File: src/rtl/ffs_request_server.sv
// ffs_request_server: collects single-cycle request pulses into a pending
// vector and serves them lowest-index-first on a valid/ready output port.
//
// Handshake: out_valid is high whenever out_idx holds a served index. A transfer
// happens on a rising edge where out_valid && out_ready. While out_valid is high
// and out_ready is low, out_idx is held stable. out_valid never drops without
// a transfer, except on reset.
module ffs_request_server #(
  parameter int NENTRIES = 8,
  localparam int IDXW = $clog2(NENTRIES)
) (
  input  logic                clk,
  input  logic                rst,
  input  logic [NENTRIES-1:0] req_in,
  output logic                out_valid,
  input  logic                out_ready,
  output logic [IDXW-1:0]     out_idx,
  output logic [NENTRIES-1:0] pending,
  output logic                dup_drop,
  output logic                state_dbg
);

  typedef enum logic {
    IDLE  = 1'b0,
    OFFER = 1'b1
  } state_t;

  state_t              state_q;
  state_t              state_d;
  logic [IDXW-1:0]     sel;
  logic                sel_found;
  logic                load;
  logic [NENTRIES-1:0] clear_mask;
  logic [NENTRIES-1:0] pending_d;

  // Fixed-priority scan: lowest set bit of pending wins. The bound is static.
  always_comb begin
    sel       = '0;
    sel_found = 1'b0;
    for (int i = 0; i < NENTRIES; i++) begin
      if (!sel_found && pending[i]) begin
        sel       = IDXW'(i);
        sel_found = 1'b1;
      end
    end
  end

  // Next-state and load decision. A load either starts serving from IDLE or
  // refills out_idx back-to-back after an accepted transfer.
  always_comb begin
    state_d    = state_q;
    load       = 1'b0;
    clear_mask = '0;
    case (state_q)
      IDLE: begin
        if (sel_found) begin
          load    = 1'b1;
          state_d = OFFER;
        end
      end
      OFFER: begin
        if (out_ready) begin
          if (sel_found) begin
            load = 1'b1;
          end else begin
            state_d = IDLE;
          end
        end
      end
      default: state_d = IDLE;
    endcase
    if (load) begin
      clear_mask[sel] = 1'b1;
    end
  end

  // A new request wins over the clear of the bit being loaded this cycle, so
  // it survives as a fresh request.
  always_comb begin
    pending_d = (pending & ~clear_mask) | req_in;
  end

  // State, pending vector, held index and duplicate-request pulse.
  always_ff @(posedge clk) begin
    if (rst) begin
      state_q  <= IDLE;
      pending  <= '0;
      out_idx  <= '0;
      dup_drop <= 1'b0;
    end else begin
      state_q  <= state_d;
      pending  <= pending_d;
      dup_drop <= |(req_in & pending);
      if (load) begin
        out_idx <= sel;
      end
    end
  end

  assign out_valid = (state_q == OFFER);
  assign state_dbg = state_q;

endmodule

File: config.mk
export PLATFORM = ihp-sg13g2
export DESIGN_NAME = ffs_request_server
export DESIGN_NICKNAME = d
export VERILOG_FILES = /design/src/rtl/ffs_request_server.sv
export SDC_FILE = /design/constraint.sdc
export NUM_CORES = 1
export LEC_CHECK = 0
export BUFFER_PORTS_ARGS = -buffer_cell sg13g2_buf_2
export CORE_AREA = 20 20 83 86
export CTS_CLUSTER_DIAMETER = 100
export DETAILED_ROUTE_END_ITERATION = 12
export DIE_AREA = 0 0 103 106
export PLACE_DENSITY_LB_ADDON = 0.05
export SYNTH_ARGS = -nofsm -noshare
export SYNTH_HDL_FRONTEND = slang
export SYNTH_SLANG_ARGS = --single-unit
File: constraint.sdc
create_clock -name clk -period 0.9 [get_ports clk]
set_input_delay 0.18 -clock clk [delete_from_list [all_inputs] [get_ports clk]]
set_output_delay 0.18 -clock clk [all_outputs]
set_load 0.03 [all_outputs]
== Word-level counts from Yosys, hierarchy flattened ==
Index checks and enable logic that the tools add are counted.
Operators by class
  $lt $le $gt $ge: 2
  bitwise gates (word level): 5
  reduce and logical (&&, ||, !) cells: 16
  mux-type cells: 23
Operators by type and width (count)
  8-bit AND: 2
  3-bit 2-to-1 mux: 5
  1-bit 2-to-1 mux: 13
  1-bit logical AND: 8
  8-bit 2-to-1 mux: 1
  8-bit inverter: 1
  8-bit OR: 1
  8-bit OR reduction: 1
  1-bit zero test: 7
  3-bit by 4-bit less-than comparator with 1-bit output (second input constant): 1
  1-bit case mux with 2 select lines: 2
  1-bit demux with 3-bit select: 1
  3-bit by 1-bit greater-or-equal comparator with 1-bit output (second input constant): 1
  2-bit 2-to-1 mux: 1
  1-bit inverter: 1
Storage, ports and cells
  bits of input ports: 11
  word-level logic and storage cells: 50
  bits in registers: 13

== Depth between registers and ports, before layout ==
Gate-level depths: netlist of run 1.
  word-level depth: 30
  mapped depth: 4
  depth with buffers taken out: 4

== Least setup slack after synthesis of run 1 ==
No wires, ideal clock.
  kind: register to register
  start point: reg pending[0]
  end point: reg out_idx[1]
  library setup time: 126 ps
  path buffers: 0
  clock period less this slack: 994 ps
  data arrival time: 867 ps
  setup slack: -94 ps
  cell stages (with the launch flop): 5
  path through: dfrbpq_1 > or4_1 > o21ai_1 > or4_1 > a21oi_2
Between the ends
  cells in the longest elaborated chain, start to end: 25
  elaborated cells between the ends (all ways): 31
  classes of those cells: mux (17); reduce/logical (14)
RTL lines
  start, declared: line 18  | output logic [NENTRIES-1:0] pending,
  start signal, assigned: line 92  | pending <= pending_d;
  1-bit 2-to-1 mux *: line 41  | if (!sel_found && pending[i]) begin
  1-bit zero test: line 41
  1-bit logical AND: line 41
  1-bit 2-to-1 mux *: line 41
  1-bit zero test: line 41
  1-bit logical AND: line 41
  1-bit 2-to-1 mux: line 41
  1-bit zero test: line 41
  (+9 left out)
  1-bit logical AND: line 41
  1-bit 2-to-1 mux: line 41
  1-bit zero test: line 41
  1-bit logical AND: line 41
  1-bit 2-to-1 mux: line 41
  1-bit 2-to-1 mux: line 56, 63
  1-bit 2-to-1 mux: line 62  | if (out_ready) begin
  1-bit case mux with 2 select lines: line 54  | case (state_q)
  end signal, assigned: line 95  | out_idx <= sel;
  end, declared: line 17  | output logic [IDXW-1:0] out_idx,
Every way passes the cells marked *; elsewhere a longest branch is shown, timed or not.
A chain may end at the register's enable or synchronous reset.

== Worst setup path in the final report of run 1 ==
Same ends and word-level chain as after synthesis.

==> flow_metrics.py, run 1 <==
metrics = {
    "final_layout": {
        "layout.cells.non_filler": 129,
        "syn2layout_area_growth_pct": 40.0,
        "finish.net_count": 141,
        "antenna_cells": 0,
        "utilization": 0.443,
        "nFillCells": 253,
        "multiInputGateArea_um2": 508,
        "seq_area_um2": 650,
        "drive_gt1_frac": 0.326,
    },
    "power": {
        "p_per_area_nw_per_um2": 759,
        "peakVddDrop_uv": 4960,
        "power_mw": 1.27,
        "p_leak_nw": 136,
    },
    "global_routing": {
        "grt_pass1_vias": 747,
        "antenna_found_initial": 0,
        "grt_max_degree": 8,
        "gr-usage-all-layers": 0.0393,
        "grt_overflow_total": 0,
        "grt_pass1_wl_mm": 4.62,
    },
    "synth": {
        "synthDominantCellAreaShare": 0.534,
        "yosysTopAreaCell": "dfrbpq_1",
        "synth_cells": 73,
        "synth_area_um2": 1190,
        "synth_area_per_cell_um2": 16.4,
        "ys_types": 20,
        "synth_top_cells_by_area": "dfrbpq_1, a21oi_1, nor2_1",
        "synth-seq-cells": 13,
        "yosysWarnings": 1,
        "yosysSeqAreaShare": 0.534,
    },
    "routing": {
        "routed_via_density": 5.09,
        "drtPass1Iterations": 4,
        "route.detailed.drc": 0,
        "drt_wl_total_mm": 2.86,
        "wl_per_cell_um": 22.2,
        "final_antenna_net_count": 0,
        "drt_iter0_drc": 68,
        "routed-via-count": 656,
    },
    "worst_setup_path": {
        "crit_path_end": "out_idx[1]",
        "slowest_delay_ps": 230,
        "worstReg2RegEnd": "out_idx[1]",
        "cp-start-kind": "register",
        "worstPathMaxFanout": 4,
        "ff2ff_setup_slack_ps": -0.9,
        "cp-end-kind": "register",
        "worstPathArrival_ps": 960,
        "setup.worst_path.class": "register to register",
        "worstReg2RegStart": "pending[0]",
        "crit_slowest_cell": "or4_1",
        "crit_required_ps": 950,
        "crit_start": "pending[0]",
        "worstPathCellList": "or4_1 > o21ai_1 > nand2_1 > a21oi_2",
        "r2r_cells": 4,
    },
    "sta": {
        "finalCriticalPeriod_ps": 901,
        "hold_violations": 0,
        "setup_slack_ps": -0.891,
        "slew_headroom": 0.928,
        "max_freq_ghz": 1.11,
        "period_share": 1.00,
        "setup_tns_ps": -0.891,
        "setup_violations": 1,
        "tightest_slew_ps": 180,
        "whs_ps": 161,
        "fin_skew_ps": 6.90,
        "slew_viol_final": 0,
        "drv_fanout": 0,
        "rsz0062_at_grt": "yes",
    },
    "floorplan": {
        "core_region_area_um2": 3770,
        "die_w_um": 103,
        "num_rows": 16,
        "die_area_um2": 10900,
        "initial_core_util": 0.316,
        "fp.dieH_um": 106,
        "io_pins": 25,
        "tap-cell-count": 0,
    },
    "clock_network": {
        "clk_pin_slew_ps": 80,
        "h-tree-depth": 1,
        "cts_sinks": 13,
        "clock_latency_ps": 170,
        "cts_tree": "done",
        "ctsHoldBuffers": 0,
        "cts_max_path_buffers": 2,
        "cts-root-buf": "buf_2",
        "cts_buffers": 3,
    },
    "placed_design": {
        "port_buffers": 24,
        "dp_hpwl_mm": 2.37,
        "dp.cells": 121,
        "gp_congestion": 0.512,
    },
    "min_path": {
        "worstHoldStart": "req_in[6]",
        "hold_class": "input port to register",
    },
    "run_status": {
        "status": "complete, but fails checks",
        "failed_checks": "setup timing",
    },
    "flow_run": {
        "max_cap_viol_count": 0,
    },
}
[critical path, delay by kind of cell (launching register included)]
| family | cells | cell delay [ps] |
|---|---|---|
| and+or+nand+nor | 2 | 330 |
| DFF | 1 | 220 |
| AOI/OAI and AO/OA | 2 | 250 |
[report_power, final]
group | internal, mW | total [mW] | switching [mW]
Clock | 0.0706 | 0.191 | 0.120
Sequential | 0.825 | 0.844 | 0.0187
Combinational | 0.0966 | 0.234 | 0.137
[worst min-delay path by stage]
| stage | endpoint | cells after the start |
|---|---|---|
| after CTS | pending[4] | 3 |
| after global routing | pending[6] | 3 |
| after detailed placement | out_idx[0] | 2 |
| final | pending[6] | 3 |
| after global placement | out_idx[2] | 2 |
| after floorplan | pending[5] | 1 |
[flip-flops by register name, summed over array words and instances (netlist names)]
signal     cells
dup_drop       1
pending        8
out_idx        3
out_valid      1
[synthesized netlist by cell type]
library cell   n
a22oi_1        5
inv_1          6
a21o_1         1
nand4_1        1
nand2_1        3
nand2b_1       3
nor3_1         2
a21oi_2        1
nor2_1         8
dfrbpq_1      13
nor4_2         1
or2_1          2
buf_1          2
a21oi_1       12
or3_2          2
tiehi          1
nor2b_1        2
or4_1          3
nand3_1        1
o21ai_1        4
[area by class of cell]
type | count | share of cell area
tie cells | 13 | 0.0565
repair buffers | 42 | 0.212
inverters | 6 | 0.0195
clock inverters | 1 | 0.00326
flip-flops and latches | 13 | 0.389
multi-input cells | 51 | 0.304
clock buffers | 3 | 0.0163
[cell families (layout without fill, tap and decap cells)]
| kind of cell | after synthesis | count (layout) | share of synthesized area |
|---|---|---|---|
| AO/OA/AOI/OAI | 23 | 23 | 0.190 |
| other | 1 | 13 | 0.00608 |
| AND/OR/NAND/NOR | 28 | 28 | 0.231 |
| flip-flops | 13 | 13 | 0.534 |
| buffers and inverters | 8 | 52 | 0.0395 |
[stage by stage]
step	setup slack, ps	instance area, um^2
after floorplan	-9.40	1290
after global routing	-68.4	1670
after detailed placement	7.19	1600
after global placement	13.4	1600
after CTS	-5.50	1650
final	-0.891	1670
[metal layers]
metal | vias up | wire, um | global-route usage
Metal1 | 364 | - | -
Metal2 | 284 | 1360 | 0.0910
Metal3 | 8 | 1410 | 0.0678
Metal4 | 0 | 91 | 0.00184
Metal5 | - | 0 | 0
[repair_timing]
action,CTS,global route
gates resized for setup,0,3
setup endpoints to repair,2,10
pin swaps,3,7
setup buffers,2,2
[cells in the final DEF, fill, tap and decap left out]
master and instances:
a21o_1 1, a21oi_1 11, a21oi_2 2, a22oi_1 5, buf_1 15, buf_2 30, dfrbpq_1 6, dfrbpq_2 7
inv_1 7, nand2_1 3, nand2b_1 3, nand3_1 1, nand4_1 1, nor2_1 8, nor2b_1 2, nor3_1 2
nor4_2 1, o21ai_1 4, or2_1 2, or3_2 2, or4_1 3, tiehi 13
Note: power is estimated with default switching activity, not from simulation.
==> run 2: changes to the inputs <==
--- a/config.mk
+++ b/config.mk
@@ -10,7 +10,7 @@
 export CTS_CLUSTER_DIAMETER = 100
 export DETAILED_ROUTE_END_ITERATION = 12
 export DIE_AREA = 0 0 103 106
-export PLACE_DENSITY_LB_ADDON = 0.05
+export PLACE_DENSITY = 0.66
 export SYNTH_ARGS = -nofsm -noshare
 export SYNTH_HDL_FRONTEND = slang
 export SYNTH_SLANG_ARGS = --single-unit
==> run 2 against run 1 <==
The run still ends with setup timing unresolved. Highest routed layer unchanged. Fmax decreased by 2.6%. Clock power about the same. Final area up 0.65%.
==> flow_metrics.py, run 2 (synthesis gave the netlist of run 1 again) <==
metrics = {
    "sta": {
        "setup_slack_ps": -25.3,
        "hold_violations": 0,
        "fin_skew_ps": 5.68,
        "rsz0062_at_grt": "yes",
        "slew_viol_final": 0,
        "tightest_slew_ps": 152,
        "drv_fanout": 0,
        "max_freq_ghz": 1.08,
        "finalCriticalPeriod_ps": 925,
        "setup_violations": 1,
        "slew_headroom": 0.939,
        "period_share": 1.03,
    },
    "worst_setup_path": {
        "setup.worst_path.class": "register to register",
        "worstPathMaxFanout": 4,
        "crit_slowest_cell": "dfrbpq_2",
        "path_common_cell": "o21ai_1",
        "crit_required_ps": 950,
        "worstPathCellList": "or4_1 > o21ai_1 > buf_2 > o21ai_1 > a21oi_1",
        "worstPathArrival_ps": 980,
        "cp-end-kind": "register",
        "cp-start-kind": "register",
        "slowest_delay_ps": 220,
    },
    "routing": {
        "drt_iter0_drc": 52,
        "route.detailed.drc": 0,
        "drt_wl_total_mm": 2.90,
        "final_antenna_net_count": 0,
        "routed_via_density": 5.20,
        "routed-via-count": 666,
        "drtPass1Iterations": 4,
        "wl_per_cell_um": 22.6,
    },
    "floorplan": {
        "die_area_um2": 10900,
        "tap-cell-count": 0,
        "die_w_um": 103,
        "fp.dieH_um": 106,
        "initial_core_util": 0.316,
        "io_pins": 25,
        "num_rows": 16,
        "core_region_area_um2": 3770,
    },
    "placed_design": {
        "dp_hpwl_mm": 2.33,
        "pre_cts_slack_ps": 7.89,
        "place_area_um2": 1580,
        "gp_congestion": 0.545,
        "port_buffers": 24,
    },
    "power": {
        "peakVddDrop_uv": 4180,
        "power_mw": 1.27,
        "p_leak_nw": 134,
        "p_per_area_nw_per_um2": 758,
    },
    "flow_run": {
        "max_cap_viol_count": 0,
    },
    "global_routing": {
        "antenna_found_initial": 0,
        "grt_overflow_total": 0,
        "grt_pass1_wl_mm": 4.41,
        "grt_max_degree": 9,
        "gr-usage-all-layers": 0.0382,
        "grt_pass1_vias": 703,
    },
    "clock_network": {
        "cts_max_path_buffers": 2,
        "cts_tree": "done",
        "cts-root-buf": "buf_2",
        "cts_sinks": 13,
        "clk_pin_slew_ps": 80,
        "clock_latency_ps": 170,
        "h-tree-depth": 1,
        "ctsHoldBuffers": 0,
        "cts_buffers": 3,
    },
    "final_layout": {
        "nFillCells": 251,
        "utilization": 0.446,
        "final_area_um2": 1680,
        "largest_register_ffs": 8,
        "antenna_cells": 0,
        "finish.net_count": 140,
        "drive_gt1_frac": 0.359,
        "layout_commonest_cell": "buf_2",
        "final_cell_mix": "buf_2, tiehi, a21oi_1, buf_1",
        "syn2layout_area_growth_pct": 40.9,
        "top_register": "pending",
        "reg_top3": "pending (8), out_idx (3)",
    },
    "run_status": {
        "status": "complete, but fails checks",
        "failed_checks": "setup timing",
    },
    "min_path": {
        "hold_class": "input port to register",
    },
}
-- run 2: final timing paths --
path,startpoint,to,slack (ps),cells past startpoint
worst max-delay path,pending[0],pending[3],-30,5
worst max register to register,pending[0],pending[3],-30,5
worst min register to register,out_idx[2],out_idx[2],300,2
worst min-delay path,req_in[6],pending[6],170,3
-- run 2: area by class of cell --
type | count | area, um^2 | area share
Clock buffer | 3 | 27.2 | 0.0162
Clock inverter | 1 | 5.44 | 0.00324
Inverter | 6 | 32.7 | 0.0194
Multi-Input combinational cell | 51 | 517 | 0.307
Sequential cell | 13 | 650 | 0.386
Tie cell | 13 | 94.3 | 0.0561
Timing Repair Buffer | 41 | 356 | 0.211
-- run 2: repair_timing --
action | CTS | global route
gates resized for setup | 1 | 7
hold endpoints to repair | 0 | 0
setup buffers | 1 | 4
gates cloned | 0 | 0
pin swaps | 7 | 9
setup endpoints to repair | 3 | 6
-- run 2: stage by stage --
step / TNS, ps / std cells / hold slack (ps)
after floorplan: -13.5 / 85 / 233
after global placement: 0 / 119 / 289
after detailed placement: 0 / 119 / 278
after CTS: -23.9 / 124 / 161
after global routing: -140 / 128 / 152
final: -25.3 / 128 / 168
-- run 2: routing by layer --
layer	up-vias	routed length, um	global-route usage
Metal5	-	0	0
Metal4	0	39	0
Metal3	5	1270	0.0612
Metal2	297	1590	0.0970
Metal1	364	-	-
-- run 2: where the power goes --
group	internal (mW)	switching, mW
registers	0.825	0.0173
logic	0.101	0.142
clock network	0.0705	0.119
-- run 2: critical path: cells and delay by family, from the launching register on --
kind	cells	cell delay, ps
buffers and inverters	1	110
AOI/OAI and AO/OA	3	260
DFF	1	220
and+or+nand+nor	1	220
